## src/rtl/multicycle_control_unit_if.sv

```systemverilog
// Bundles the fetch handshake, datapath selects, memory port and WB strobes of the control unit.
// master = control unit side, slave = fetch/datapath/memory side.
interface multicycle_control_unit_if #(
  parameter int OP_WIDTH = 4
);
  logic                instr_valid;
  logic                instr_ready;
  logic [OP_WIDTH-1:0] opcode;
  logic                alu_zero;
  logic                mem_ack;
  logic                mem_req;
  logic                mem_we;
  logic [OP_WIDTH-1:0] alu_op;
  logic                alu_src_type;
  logic                is_reg_write;
  logic                pc_en;
  logic                pc_src;
  logic                err;

  modport master (
    input  instr_valid, opcode, alu_zero, mem_ack,
    output instr_ready, mem_req, mem_we, alu_op, alu_src_type,
           is_reg_write, pc_en, pc_src, err
  );

  modport slave (
    output instr_valid, opcode, alu_zero, mem_ack,
    input  instr_ready, mem_req, mem_we, alu_op, alu_src_type,
           is_reg_write, pc_en, pc_src, err
  );
endinterface

```

## src/rtl/multicycle_control_unit.sv

```systemverilog
// Multi-cycle FETCH/DECODE/EXEC/MEM/WB sequencer; 4 cycles per instruction, 4+wait for LOAD/STORE.
// Accepts an opcode only in FETCH; stalls in MEM until mem_ack or MEM_TIMEOUT cycles, then aborts.
module multicycle_control_unit #(
  parameter int OP_WIDTH    = 4,
  parameter int MEM_TIMEOUT = 15
) (
  input  logic clk,
  input  logic rst_n,
  multicycle_control_unit_if.master bus
);

  localparam int CNT_W = $clog2(MEM_TIMEOUT + 1);

  localparam logic [OP_WIDTH-1:0] OP_LOAD  = OP_WIDTH'(5);
  localparam logic [OP_WIDTH-1:0] OP_STORE = OP_WIDTH'(6);
  localparam logic [OP_WIDTH-1:0] OP_BEQ   = OP_WIDTH'(7);

  typedef enum logic [2:0] {
    S_FETCH,
    S_DECODE,
    S_EXEC,
    S_MEM,
    S_WB
  } state_t;

  state_t              state;
  logic [OP_WIDTH-1:0] op_q;
  logic                zero_q;
  logic [CNT_W-1:0]    tmo_cnt;

  function automatic logic legal(input logic [OP_WIDTH-1:0] op);
    return op < OP_WIDTH'(8);
  endfunction

  // Illegal opcodes run as a NOP with an all-ones ALU select.
  function automatic logic [OP_WIDTH-1:0] dec_alu_op(input logic [OP_WIDTH-1:0] op);
    if (!legal(op))
      return '1;
    else if (op < OP_WIDTH'(4))
      return op;
    else if (op == OP_BEQ)
      return OP_WIDTH'(1);
    else
      return '0;
  endfunction

  function automatic logic dec_src(input logic [OP_WIDTH-1:0] op);
    return (op >= OP_WIDTH'(4)) && (op <= OP_STORE);
  endfunction

  function automatic logic writes_reg(input logic [OP_WIDTH-1:0] op);
    return op <= OP_LOAD;
  endfunction

  always_ff @(posedge clk or negedge rst_n) begin
    if (!rst_n) begin
      state            <= S_FETCH;
      op_q             <= '0;
      zero_q           <= 1'b0;
      tmo_cnt          <= '0;
      bus.instr_ready  <= 1'b1;
      bus.mem_req      <= 1'b0;
      bus.mem_we       <= 1'b0;
      bus.alu_op       <= '0;
      bus.alu_src_type <= 1'b0;
      bus.is_reg_write <= 1'b0;
      bus.pc_en        <= 1'b0;
      bus.pc_src       <= 1'b0;
      bus.err          <= 1'b0;
    end else begin
      bus.err          <= 1'b0;
      bus.is_reg_write <= 1'b0;
      bus.pc_en        <= 1'b0;
      bus.pc_src       <= 1'b0;
      case (state)
        S_FETCH: begin
          if (bus.instr_valid) begin
            state            <= S_DECODE;
            op_q             <= bus.opcode;
            bus.instr_ready  <= 1'b0;
            bus.alu_op       <= dec_alu_op(bus.opcode);
            bus.alu_src_type <= dec_src(bus.opcode);
            bus.err          <= !legal(bus.opcode);
          end
        end
        S_DECODE: state <= S_EXEC;
        S_EXEC: begin
          zero_q <= bus.alu_zero;
          if (op_q == OP_LOAD || op_q == OP_STORE) begin
            state       <= S_MEM;
            tmo_cnt     <= '0;
            bus.mem_req <= 1'b1;
            bus.mem_we  <= (op_q == OP_STORE);
            bus.err     <= (MEM_TIMEOUT == 1);
          end else begin
            state            <= S_WB;
            bus.pc_en        <= 1'b1;
            bus.is_reg_write <= writes_reg(op_q);
            bus.pc_src       <= (op_q == OP_BEQ) && bus.alu_zero;
          end
        end
        S_MEM: begin
          // An ack in the final allowed cycle still completes the access normally.
          if (bus.mem_ack || (int'(tmo_cnt) + 1 == MEM_TIMEOUT)) begin
            state            <= S_WB;
            bus.mem_req      <= 1'b0;
            bus.mem_we       <= 1'b0;
            bus.pc_en        <= 1'b1;
            bus.is_reg_write <= bus.mem_ack && (op_q == OP_LOAD);
            bus.pc_src       <= (op_q == OP_BEQ) && zero_q;
          end else begin
            tmo_cnt <= tmo_cnt + 1'b1;
            bus.err <= (int'(tmo_cnt) + 2 == MEM_TIMEOUT);
          end
        end
        S_WB: begin
          state            <= S_FETCH;
          bus.instr_ready  <= 1'b1;
          bus.alu_op       <= '0;
          bus.alu_src_type <= 1'b0;
        end
        default: begin
          state            <= S_FETCH;
          bus.instr_ready  <= 1'b1;
          bus.mem_req      <= 1'b0;
          bus.mem_we       <= 1'b0;
          bus.alu_op       <= '0;
          bus.alu_src_type <= 1'b0;
        end
      endcase
    end
  end

endmodule

```

## src/flat_wrapper.sv

```systemverilog
// flat-port wrapper written by rule: the top's interface ports become plain ports
module multicycle_control_unit_flat 
#(
  parameter int OP_WIDTH    = 4,
  parameter int MEM_TIMEOUT = 15
)
  (clk, rst_n, bus_instr_valid, bus_opcode, bus_alu_zero, bus_mem_ack, bus_instr_ready, bus_mem_req, bus_mem_we, bus_alu_op, bus_alu_src_type, bus_is_reg_write, bus_pc_en, bus_pc_src, bus_err);
  multicycle_control_unit_if #(.OP_WIDTH(OP_WIDTH)) bus_i ();
  input  logic clk;
  input  logic rst_n;
  input wire logic [$bits(bus_i.instr_valid)-1:0] bus_instr_valid;
  input wire logic [$bits(bus_i.opcode)-1:0] bus_opcode;
  input wire logic [$bits(bus_i.alu_zero)-1:0] bus_alu_zero;
  input wire logic [$bits(bus_i.mem_ack)-1:0] bus_mem_ack;
  output wire logic [$bits(bus_i.instr_ready)-1:0] bus_instr_ready;
  output wire logic [$bits(bus_i.mem_req)-1:0] bus_mem_req;
  output wire logic [$bits(bus_i.mem_we)-1:0] bus_mem_we;
  output wire logic [$bits(bus_i.alu_op)-1:0] bus_alu_op;
  output wire logic [$bits(bus_i.alu_src_type)-1:0] bus_alu_src_type;
  output wire logic [$bits(bus_i.is_reg_write)-1:0] bus_is_reg_write;
  output wire logic [$bits(bus_i.pc_en)-1:0] bus_pc_en;
  output wire logic [$bits(bus_i.pc_src)-1:0] bus_pc_src;
  output wire logic [$bits(bus_i.err)-1:0] bus_err;
  assign bus_i.instr_valid = bus_instr_valid;
  assign bus_i.opcode = bus_opcode;
  assign bus_i.alu_zero = bus_alu_zero;
  assign bus_i.mem_ack = bus_mem_ack;
  assign bus_instr_ready = bus_i.instr_ready;
  assign bus_mem_req = bus_i.mem_req;
  assign bus_mem_we = bus_i.mem_we;
  assign bus_alu_op = bus_i.alu_op;
  assign bus_alu_src_type = bus_i.alu_src_type;
  assign bus_is_reg_write = bus_i.is_reg_write;
  assign bus_pc_en = bus_i.pc_en;
  assign bus_pc_src = bus_i.pc_src;
  assign bus_err = bus_i.err;
  multicycle_control_unit #(.OP_WIDTH(OP_WIDTH), .MEM_TIMEOUT(MEM_TIMEOUT)) u_core (.clk(clk), .rst_n(rst_n), .bus(bus_i));
endmodule
```

## config.mk

```make
export PLATFORM = ihp-sg13g2
export DESIGN_NAME = multicycle_control_unit_flat
export DESIGN_NICKNAME = d
export VERILOG_FILES = /design/src/rtl/multicycle_control_unit_if.sv /design/src/rtl/multicycle_control_unit.sv /design/src/flat_wrapper.sv
export SDC_FILE = /design/constraint.sdc
export NUM_CORES = 1
export LEC_CHECK = 0
export ABC_CLOCK_PERIOD_IN_PS = 2000
export BUFFER_PORTS_ARGS = -buffer_cell sg13g2_buf_2
export CAP_MARGIN = 20
export CORE_AREA = 30 30 93 96
export DETAILED_ROUTE_END_ITERATION = 10
export DIE_AREA = 0 0 123 126
export PLACE_DENSITY = 0.82
export SLEW_MARGIN = 10
export SYNTH_ARGS = -nofsm -noshare
export SYNTH_HDL_FRONTEND = slang
export SYNTH_SLANG_ARGS = --single-unit
```

## constraint.sdc

```tcl
create_clock -name clk -period 2 [get_ports clk]
set_input_delay 0.4 -clock clk [delete_from_list [all_inputs] [get_ports clk]]
set_output_delay 0.4 -clock clk [all_outputs]
set_load 0.05 [all_outputs]
```

==> results of run 1 <==
[power groups by stage]
stage / Sequential [mW] / Combinational [mW] / Clock (mW)
floorplan: 1.04 / 0.292 / 0
global placement: 0.966 / 0.496 / 0
detailed placement: 0.973 / 0.512 / 0
CTS: 0.963 / 0.512 / 0.139
global route: 0.978 / 0.556 / 0.153
finish: 0.963 / 0.508 / 0.135
[layout make-up]
cell class              count  area share
clock buffers               5      0.0203
clock inverters             1     0.00244
inverters                   8      0.0195
multi-input cells          86       0.356
flip-flops and latches     23       0.504
repair buffers             25      0.0975
[sequential cells by signal, indices dropped and copies added, names as in the netlist]
signal and count:
u_core.zero_q 1, u_core.bus.mem_req 1, u_core.bus.pc_src 1, u_core.state 3, u_core.bus.alu_op 3, u_core.bus.instr_ready 1, u_core.op_q 4, u_core.bus.mem_we 1
u_core.bus.pc_en 1, u_core.bus.alu_src_type 1, u_core.bus.is_reg_write 1, u_core.tmo_cnt 4, u_core.bus.err 1
[through the flow]
stage               hold WS [ns]  utilization  area (sq um)
floorplan                  0.259            -          1990
global placement           0.276        0.544          2180
finish                     0.297        0.557          2230
global route               0.308        0.557          2230
detailed placement         0.281        0.544          2180
CTS                        0.299        0.557          2230
[tightest hold or removal path, stage by stage, from the launching register on]
cell	delay, ns
dfrbpq_1	0.20
nand2_1	0.04
o21ai_1	0.04
[cell families after synthesis]
family	after synthesis	share of synthesized area
simple gates	50	0.209
buf+inv	11	0.0338
xor+xnor	1	0.00730
flops	23	0.567
mux	3	0.0274
compound gates	32	0.156
[worst min-delay path by stage]
stage               slack [ns]                      end  cells after the start                    start
global placement          0.28  u_core.bus.alu_src_type                      2  u_core.bus.alu_src_type
floorplan                 0.26  u_core.bus.is_reg_write                      1           u_core.op_q[3]
CTS                       0.30     u_core.bus.alu_op[1]                      2     u_core.bus.alu_op[1]
global route              0.31     u_core.bus.alu_op[1]                      2     u_core.bus.alu_op[1]
finish                    0.30     u_core.bus.alu_op[1]                      2     u_core.bus.alu_op[1]
detailed placement        0.28     u_core.bus.alu_op[1]                      2     u_core.bus.alu_op[1]
[Yosys cell counts (all sizes together)]
| cell | n |
|---|---|
| nand4 | 1 |
| or2 | 1 |
| a21oi | 13 |
| o21ai | 14 |
| nor3 | 6 |
| buf | 3 |
| dfrbpq | 23 |
| nand3 | 5 |
| mux2 | 3 |
| a21o | 3 |
| and2 | 5 |
| nand2 | 16 |
| a22oi | 2 |
| nand2b | 3 |
| nor2 | 8 |
| inv | 8 |
| and3 | 1 |
| xor2 | 1 |
| nor2b | 4 |
[placed cells by master (no fill, tap or decap), types with 4 or more instances in the layout]
cell / netlist / routed
buf_2: 1 / 25
dfrbpq_1: 23 / 23
nand2_1: 16 / 16
o21ai_1: 14 / 14
a21oi_1: 12 / 12
inv_1: 8 / 9
nor2_1: 8 / 8
nor3_1: 6 / 6
nand3_1: 5 / 5
and2_1: 5 / 5
buf_1: 2 / 5
nor2b_1: 4 / 4
[per-layer routing]
layer	vias up	track usage	wire length (microns)	share of wire
Metal1	481	-	-	-
Metal2	398	0.0819	1840	0.51
Metal3	38	0.0520	1620	0.45
Metal4	3	0	106	0.030
Metal5	-	0	10	0.0028
==> insert_results.sql, run 1 <==
INSERT INTO impl_metrics (metric_group, metric, value, unit) VALUES
('status', 'status', 'complete, no violations', ''),
('floorplanning', 'die-width', '123', 'microns'),
('yosys', 'synth_warnings', '1', ''),
('cells_and_area', 'drive_gt1_frac', '0.176', ''),
('min_path', 'min_path_type', 'reg2reg', ''),
('timing', 'setup_violations', '0', ''),
('power_and_ir_drop', 'internal_power', '1.09', 'mW'),
('yosys', 'ys_ff_latch', '23', ''),
('setup_path', 'timing.critical_path.depth', '5', ''),
('clock_tree', 'clock_path_buffers', '2', ''),
('setup_path', 'timing.critical_path.max_delay_family', 'simple AND/OR/NAND/NOR gates', ''),
('setup_path', 'worst-endpoint-required', '2.08', 'ns'),
('floorplanning', 'dieHeight', '126', 'microns'),
('global_route', 'globalRouteTotalUtil', '0.0325', ''),
('global_route', 'grt_pass1_wl', '5.51', 'mm'),
('clock_tree', 'htreeDepth', '2', ''),
('timing', 'post-route-period-util', '0.544', ''),
('timing', 'drv_fanout', '0', ''),
('power_and_ir_drop', 'power_switching', '512', 'uW'),
('yosys', 'synth-seq-area-share', '0.567', ''),
('clock_tree', 'tritoncts.num_buffers', '5', ''),
('timing', 'timing.clock.skew', '0.00769', 'ns'),
('cells_and_area', 'layout.filler_cells', '227', ''),
('clock_tree', 'postCtsHoldBufs', '0', ''),
('routing', 'final_antenna_net_count', '0', ''),
('power_and_ir_drop', 'power.clock.fraction', '0.084', ''),
('yosys', 'netlist.area_leader.share', '0.567', ''),
('setup_path', 'critical_path.max_fanout', '7', ''),
('timing', 'maxSlewViolCount', '0', ''),
('timing', 'fin_ws', '0.912', 'ns'),
('yosys', 'netlist_instances', '120', ''),
('setup_path', 'crit_slowest_cell', 'dfrbpq_1', ''),
('routing', 'wirelength', '3.58', 'mm'),
('global_route', 'largest_net_degree_at_the_start_of_global_routing', '9', ''),
('global_route', 'grt_antenna_before_repair', '0', ''),
('setup_path', 'cp_data_arrival_time', '1.17', 'ns'),
('clock_tree', 'cts_tree', 'built', ''),
('global_route', 'grt_overflow', '0', ''),
('setup_path', 'critical_path.cell_chain', 'buf_1, inv_1, nor3_1, nand4_1, nand2_1', ''),
('floorplanning', 'pin_count', '21', ''),
('floorplanning', 'rows', '17', ''),
('power_and_ir_drop', 'power.sequential.fraction', '0.600', ''),
('clock_tree', 'clk_transition_reported_paths', '0.06', 'ns'),
('setup_path', 'regToRegEndpoint', 'u_core.bus.err', ''),
('setup_path', 'startpoint_type', 'flip-flop', ''),
('setup_path', 'endpoint', 'u_core.bus.err', ''),
('setup_path', 'critical_path_buf_inv_count', '2', ''),
('cells_and_area', 'antenna-diode-count', '0', ''),
('timing', 'finalHoldViolations', '0', ''),
('setup_path', 'worst_setup_path_end_kind', 'flip-flop', ''),
('timing', 'actual_slew_at_the_worst_max_slew_pin', '0.236', 'ns'),
('clock_tree', 'clock-root-buffer', 'buf_2', ''),
('cells_and_area', 'finished_layout_cells', '148', ''),
('setup_path', 'timing.critical_path.from', 'u_core.state[0]', ''),
('routing', 'detailed_route_drc_error_count', '0', ''),
('global_route', 'via_count_of_the_first_global_routing_pass', '884', ''),
('clock_tree', 'post_cts.repair.setup_buffers', '0', ''),
('yosys', 'synth_area_leaders', 'dfrbpq_1 57%, o21ai_1 6.4%, nand2_1 5.8%, a21oi_1 5.5%, nor2_1 2.9%', ''),
('setup_path', 'worst_r2r_startpoint', 'u_core.state[0]', ''),
('cells_and_area', 'synthToLayoutAreaGrowth', '12.3', '%'),
('floorplanning', 'floorplan.tapcells', '0', ''),
('power_and_ir_drop', 'power_density', '719', 'nW/um^2'),
('timing', 'max_freq', '919', 'MHz'),
('setup_path', 'critPathKind', 'reg2reg', ''),
('run', 'max_cap_violations', '0', ''),
('cells_and_area', 'sequential_cell_area', '1130', 'sq um'),
('yosys', 'synthesis.area_per_instance', '16.6', 'sq um'),
('clock_tree', 'clock_sink_count', '23', ''),
('floorplanning', 'placeableCoreArea', '4010', 'sq um'),
('power_and_ir_drop', 'peakVddDrop', '3.93', 'mV'),
('setup_path', 'worst-r2r-setup-slack', '0.91', 'ns');
(Power assumes the default switching activity.)
==> run 2, diff against run 1 <==
- ABC_CLOCK_PERIOD_IN_PS: 2000 -> 900
- CORE_AREA: 30 30 93 96 -> unset
- CORE_MARGIN: unset -> 30
- CORE_UTILIZATION: unset -> 49
- DIE_AREA: 0 0 123 126 -> unset
- clock period: 2 -> 0.9 ns (I/O delays scaled with it)
==> run 2 against run 1 <==
  * Non-clock buffer count increased by 21
  * Sequential share of layout area is 4.2 points lower
  * Utilization is 8.0 points higher
  * Register-to-register slack got worse by 0.89 ns
  * Highest routed layer unchanged
  * Clock skew increased by 0.0028 ns
  * Largest cell class unchanged
==> insert_results.sql, run 2 (synthesis gave the netlist of run 1 again) <==
INSERT INTO impl_metrics (metric_group, metric, value, unit) VALUES
('min_path', 'min_path_type', 'in2reg', ''),
('clock_tree', 'tritoncts.num_buffers', '5', ''),
('setup_path', 'worst-endpoint-required', '0.98', 'ns'),
('timing', 'max_freq', '1140', 'MHz'),
('clock_tree', 'clk_transition_reported_paths', '0.07', 'ns'),
('setup_path', 'cp_data_arrival_time', '0.95', 'ns'),
('cells_and_area', 'final_common_cell', 'buf_2', ''),
('routing', 'metal3_length', '1.61', 'mm'),
('routing', 'wirelength', '4.03', 'mm'),
('setup_path', 'critPathKind', 'reg2reg', ''),
('setup_path', 'crit_slowest_cell', 'dfrbpq_1', ''),
('routing', 'detailroute.wirelength.metal4', '119', 'microns'),
('clock_tree', 'clock-root-buffer', 'buf_2', ''),
('power_and_ir_drop', 'design_power_total', '3.85', 'mW'),
('setup_path', 'worst_setup_path_end_kind', 'flip-flop', ''),
('floorplanning', 'floorplan.initialDensity', '0.519', ''),
('timing', 'fin_ws', '0.0258', 'ns'),
('routing', 'detail_route.wirelength.metal2', '2.30', 'mm'),
('floorplanning', 'die-width', '124', 'microns'),
('routing', 'drt_first_iter_violations', '68', ''),
('timing', 'finalHoldViolations', '0', ''),
('setup_path', 'worst_r2r_startpoint', 'u_core.tmo_cnt[1]', ''),
('clock_tree', 'worst_skew_late_latency', '0.20', 'ns'),
('floorplanning', 'die-area', '15300', 'sq um'),
('placement', 'final_hpwl_dp', '3.23', 'mm'),
('global_route', 'grt_overflow', '0', ''),
('run', 'max_cap_violations', '0', ''),
('setup_path', 'critical_path_buf_inv_count', '1', ''),
('placement', 'portBuffers', '20', ''),
('setup_path', 'timing.critical_path.from', 'u_core.tmo_cnt[1]', ''),
('power_and_ir_drop', 'peakVddDrop', '14.2', 'mV'),
('min_path', 'whs_endpoint', 'u_core.bus.alu_src_type', ''),
('setup_path', 'worst-r2r-setup-slack', '0.03', 'ns'),
('min_path', 'holdCritStartpoint', 'bus_opcode[2]', ''),
('global_route', 'largest_net_degree_at_the_start_of_global_routing', '9', ''),
('placement', 'dp_slack', '-0.0369', 'ns'),
('timing', 'rsz0062_at_grt', 'true', ''),
('routing', 'detailedRoute.firstPassIterationCount', '4', ''),
('timing', 'setup_violations', '0', ''),
('cells_and_area', 'synthToLayoutAreaGrowth', '22.8', '%'),
('power_and_ir_drop', 'power_density', '1580', 'nW/um^2'),
('routing', 'viasPerCell', '6.02', ''),
('floorplanning', 'placeableCoreArea', '3830', 'sq um'),
('cells_and_area', 'finished_layout_cells', '169', ''),
('timing', 'maxSlewViolCount', '0', ''),
('routing', 'post_drt_wl_per_cell', '23.9', 'microns'),
('cells_and_area', 'antenna-diode-count', '0', ''),
('clock_tree', 'clock_path_buffers', '2', ''),
('timing', 'actual_slew_at_the_worst_max_slew_pin', '0.189', 'ns'),
('placement', 'place_inst', '161', ''),
('routing', 'detailroute.via_count', '1018', ''),
('timing', 'finalHoldWorstSlack', '0.146', 'ns'),
('cells_and_area', 'drive_gt1_frac', '0.243', ''),
('global_route', 'grt_pass1_wl', '6.43', 'mm'),
('routing', 'final_antenna_net_count', '0', ''),
('cells_and_area', 'finish.net_count', '179', ''),
('setup_path', 'critical_path.max_fanout', '5', ''),
('clock_tree', 'clock_sink_count', '23', ''),
('power_and_ir_drop', 'power.static_leakage', '100', 'nW'),
('global_route', 'via_count_of_the_first_global_routing_pass', '1047', ''),
('floorplanning', 'pin_count', '21', ''),
('placement', 'postPlaceCellArea', '2320', 'sq um'),
('routing', 'detailed_route_drc_error_count', '0', ''),
('cells_and_area', 'top_regs', 'u_core.op_q: 4 flops, u_core.tmo_cnt: 4 flops', ''),
('status', 'status', 'complete, no violations', ''),
('floorplanning', 'floorplan.tapcells', '0', ''),
('setup_path', 'startpoint_type', 'flip-flop', ''),
('floorplanning', 'rows', '16', ''),
('timing', 'final.min_clock_period', '0.874', 'ns'),
('setup_path', 'regToRegEndpoint', 'u_core.tmo_cnt[2]', ''),
('timing', 'timing.clock.skew', '0.0104', 'ns'),
('cells_and_area', 'layout.filler_cells', '194', ''),
('clock_tree', 'cts_tree', 'built', ''),
('global_route', 'grt_antenna_before_repair', '0', ''),
('min_path', 'min_path_cells', '3', ''),
('clock_tree', 'htreeDepth', '2', ''),
('placement', 'routabilityCongestion', '0.499', ''),
('setup_path', 'worst_path_most_repeated_cell', 'o21ai_1', ''),
('timing', 'post-route-period-util', '0.971', ''),
('timing', 'drv_fanout', '0', ''),
('global_route', 'globalRouteTotalUtil', '0.0370', ''),
('setup_path', 'critical_path.cell_chain', 'nand3_1, o21ai_1, buf_1, a21oi_2, o21ai_1', ''),
('cells_and_area', 'postLayoutCellArea', '2440', 'sq um'),
('timing', 'slew_headroom', '0.925', ''),
('floorplanning', 'dieHeight', '124', 'microns'),
('cells_and_area', 'leading_cell_types_in_the_layout_fill_and_taps_excluded', '28 x buf_2, 23 x buf_1, 22 x dfrbpq_1, 14 x o21ai_1, 14 x nand2_1', ''),
('setup_path', 'timing.critical_path.max_delay_family', 'compound AO/OA/AOI/OAI gates', ''),
('setup_path', 'reg2regPathDepth', '5', ''),
('setup_path', 'max_stage_delay', '0.20', 'ns');
-- run 2: where the power goes --
part	internal, mW	switching (mW)	total [mW]
Combinational	0.535	0.923	1.46
Sequential	1.92	0.143	2.07
Clock	0.115	0.213	0.328
-- run 2: how the worst max path moves through the flow --
stage                         to  depth (start not counted)
3_5_place_dp      u_core.bus.err                          4
6_report       u_core.tmo_cnt[2]                          5
4_1_cts          u_core.state[2]                          5
2_1_floorplan    u_core.state[1]                          4
3_3_place_gp      u_core.bus.err                          4
5_1_grt        u_core.tmo_cnt[2]                          5
-- run 2: area by class of cell --
type | instances | area, sq um | area share
repair buffers | 46 | 376 | 0.154
inverters | 8 | 45.4 | 0.0186
flip-flops and latches | 23 | 1130 | 0.462
clock inverters | 1 | 5.44 | 0.00223
multi-input cells | 86 | 842 | 0.345
clock buffers | 5 | 45.4 | 0.0186
-- run 2: worst register-to-register path: stages (launching register included) --
cell	delay, ns
dfrbpq_1	0.20
nand3_1	0.11
o21ai_1	0.14
buf_1	0.10
a21oi_2	0.09
o21ai_1	0.11
-- run 2: per-stage QoR --
step           utilization  TNS [ns]
2_1_floorplan            -         0
3_3_place_gp         0.606   -0.0144
3_5_place_dp         0.606   -0.0369
4_1_cts              0.622         0
5_1_grt              0.637    -0.312
6_report             0.637         0
-- run 2: routing by layer --
layer	vias up	share of wire	track usage
Metal3	30	0.40	0.0568
Metal1	527	-	-
Metal4	2	0.030	0
Metal5	-	0.00050	0
Metal2	459	0.57	0.0956
-- run 2: timing repair --
item	4_1_cts	5_1_grt
hold endpoints to repair	0	0
endpoints found under the setup margin	5	16
pin swaps	1	7
resized for setup	3	11
setup buffers	0	2
hold buffers	0	0
==> run 3, diff against run 2 <==
- CORE_MARGIN: 30 -> unset
==> run 3 against run 2 <==
  * Register-to-register slack hardly changed
  * Utilization is 1.1 points higher
  * Critical path depth is 1 lower
  * Critical endpoint is now u_core.zero_q
  * Highest routed layer is now Metal4
==> insert_results.sql, run 3 (synthesis gave the netlist of run 1 again) <==
INSERT INTO impl_metrics (metric_group, metric, value, unit) VALUES
('global_route', 'grt_overflow', '0', ''),
('global_route', 'grt_antenna_before_repair', '0', ''),
('routing', 'detailedRoute.firstPassIterationCount', '4', ''),
('floorplanning', 'die-width', '98.7', 'microns'),
('power_and_ir_drop', 'power.sequential.fraction', '0.534', ''),
('power_and_ir_drop', 'net_sw_frac', '0.332', ''),
('setup_path', 'worst-r2r-setup-slack', '0.02', 'ns'),
('clock_tree', 'tritoncts.num_buffers', '5', ''),
('placement', 'routabilityCongestion', '0.448', ''),
('routing', 'detailed_route_drc_error_count', '0', ''),
('cells_and_area', 'antenna-diode-count', '0', ''),
('routing', 'post_drt_wl_per_cell', '23.4', 'microns'),
('min_path', 'min_path_cells', '3', ''),
('cells_and_area', 'leading_cell_types_in_the_layout_fill_and_taps_excluded', '32 x buf_2, 24 x buf_1, 20 x dfrbpq_1, 14 x o21ai_1, 14 x nand2_1', ''),
('setup_path', 'startpoint_type', 'flip-flop', ''),
('cells_and_area', 'synthToLayoutAreaGrowth', '24.9', '%'),
('power_and_ir_drop', 'power.clock.fraction', '0.083', ''),
('cells_and_area', 'layout.filler_cells', '209', ''),
('timing', 'drv_fanout', '0', ''),
('placement', 'portBuffers', '20', ''),
('cells_and_area', 'final_core_utilization', '0.648', ''),
('timing', 'maxSlewViolCount', '0', ''),
('routing', 'detailroute.via_count', '1023', ''),
('timing', 'max_freq', '1130', 'MHz'),
('timing', 'final.min_clock_period', '0.882', 'ns'),
('power_and_ir_drop', 'peakVddDrop', '12.0', 'mV'),
('routing', 'viasPerCell', '5.88', ''),
('clock_tree', 'worst_skew_late_latency', '0.20', 'ns'),
('cells_and_area', 'finish.net_count', '184', ''),
('timing', 'rsz0062_at_grt', 'true', ''),
('floorplanning', 'placeableCoreArea', '3830', 'sq um'),
('timing', 'slew_headroom', '0.944', ''),
('setup_path', 'cp_data_arrival_time', '0.97', 'ns'),
('clock_tree', 'htreeDepth', '2', ''),
('clock_tree', 'clock_path_buffers', '2', ''),
('min_path', 'min_path_type', 'in2reg', ''),
('timing', 'post-route-period-util', '0.980', ''),
('power_and_ir_drop', 'p_comb_frac', '0.383', ''),
('routing', 'final_antenna_net_count', '0', ''),
('floorplanning', 'floorplan.tapcells', '0', ''),
('routing', 'detail_route.wirelength.metal2', '2.42', 'mm'),
('timing', 'timing.clock.skew', '0.00532', 'ns'),
('timing', 'finalHoldViolations', '0', ''),
('timing', 'fin_ws', '0.0177', 'ns'),
('setup_path', 'worst-endpoint-required', '0.99', 'ns'),
('cells_and_area', 'final_common_cell', 'buf_2', ''),
('floorplanning', 'pin_count', '21', ''),
('clock_tree', 'clk_transition_reported_paths', '0.07', 'ns'),
('routing', 'wirelength', '4.07', 'mm'),
('setup_path', 'critical_path.max_fanout', '4', ''),
('timing', 'actual_slew_at_the_worst_max_slew_pin', '0.140', 'ns'),
('setup_path', 'reg2regPathDepth', '4', ''),
('floorplanning', 'rows', '16', ''),
('run', 'max_cap_violations', '0', ''),
('power_and_ir_drop', 'power_switching', '1.30', 'mW'),
('clock_tree', 'clock_sink_count', '23', ''),
('setup_path', 'regToRegEndpoint', 'u_core.zero_q', ''),
('floorplanning', 'floorplan.initialDensity', '0.519', ''),
('global_route', 'globalRouteTotalUtil', '0.0614', ''),
('cells_and_area', 'drive_gt1_frac', '0.264', ''),
('floorplanning', 'die-area', '9740', 'sq um'),
('min_path', 'holdCritStartpoint', 'bus_opcode[2]', ''),
('clock_tree', 'postCtsHoldBufs', '0', ''),
('floorplanning', 'dieHeight', '98.7', 'microns'),
('timing', 'setup_violations', '0', ''),
('routing', 'drt_first_iter_violations', '119', ''),
('power_and_ir_drop', 'power.static_leakage', '95.0', 'nW'),
('placement', 'postPlaceCellArea', '2320', 'sq um'),
('cells_and_area', 'postLayoutCellArea', '2480', 'sq um'),
('power_and_ir_drop', 'internal_power', '2.61', 'mW'),
('status', 'status', 'complete, no violations', ''),
('setup_path', 'worst_setup_path_end_kind', 'flip-flop', ''),
('setup_path', 'critPathKind', 'reg2reg', ''),
('placement', 'final_hpwl_dp', '3.00', 'mm'),
('power_and_ir_drop', 'power_density', '1570', 'nW/um^2'),
('setup_path', 'worst_r2r_startpoint', 'u_core.state[1]', ''),
('placement', 'dp_slack', '-0.0238', 'ns'),
('cells_and_area', 'top_regs', 'u_core.op_q: 4 flops, u_core.tmo_cnt: 4 flops', ''),
('clock_tree', 'cts_tree', 'built', ''),
('global_route', 'via_count_of_the_first_global_routing_pass', '1043', ''),
('global_route', 'largest_net_degree_at_the_start_of_global_routing', '9', ''),
('routing', 'detailroute.wirelength.metal4', '187', 'microns'),
('clock_tree', 'clock-root-buffer', 'buf_2', ''),
('routing', 'metal3_length', '1.47', 'mm'),
('global_route', 'grt_pass1_wl', '6.35', 'mm'),
('min_path', 'whs_endpoint', 'u_core.bus.alu_src_type', '');
-- run 3: how the worst max path moves through the flow --
stage | from | end | cells after the start
after floorplan | u_core.tmo_cnt[2] | u_core.state[1] | 4
after detailed placement | u_core.state[0] | u_core.bus.err | 4
after global placement | u_core.state[0] | u_core.bus.err | 4
after CTS | u_core.state[2] | u_core.zero_q | 4
final | u_core.state[1] | u_core.zero_q | 4
after global routing | u_core.tmo_cnt[3] | u_core.tmo_cnt[3] | 5
-- run 3: power groups by stage --
stage	Clock (mW)	Sequential (mW)	Combinational (mW)
6_report	0.325	2.08	1.50
5_1_grt	0.371	2.12	1.64
4_1_cts	0.332	2.06	1.41
3_5_place_dp	0	2.09	1.39
3_3_place_gp	0	2.08	1.34
2_1_floorplan	0	2.31	0.648
-- run 3: timing repair --
item / 4_1_cts / 5_1_grt
cloned: 0 / 0
pin swaps: 1 / 8
setup buffers: 1 / 8
endpoints found under the setup margin: 4 / 21
gates resized for setup: 2 / 14
-- run 3: final cells by class --
cell class,instances,area [sq um],share of cell area
inverter,8,45.4,0.0183
sequential,23,1130,0.456
clock buffer,5,45.4,0.0183
multi-input combinational,86,836,0.337
clock inverter,1,5.44,0.00219
timing repair buffer,51,419,0.169
-- run 3: per-stage QoR --
step / setup TNS, ns / total power [mW] / hold WS (ns) / cells
floorplan: 0 / 2.95 / 0.259 / 120
global placement: 0 / 3.42 / 0.280 / 160
detailed placement: -0.0238 / 3.48 / 0.287 / 160
CTS: 0 / 3.80 / 0.140 / 167
global route: -0.248 / 4.13 / 0.123 / 174
finish: 0 / 3.91 / 0.151 / 174
-- run 3: critical path, cell delays in order, from the launching register on --
cell	delay [ns]
dfrbpq_1	0.23
nand2b_1	0.12
buf_2	0.12
nor2_1	0.11
mux2_1	0.18
-- run 3: per-layer routing --
| layer | share of wire | vias to the layer above | GRT usage |
|---|---|---|---|
| Metal3 | 0.36 | 37 | 0.0828 |
| Metal4 | 0.046 | 0 | 0 |
| Metal5 | 0 | - | 0 |
| Metal1 | - | 537 | - |
| Metal2 | 0.59 | 449 | 0.175 |
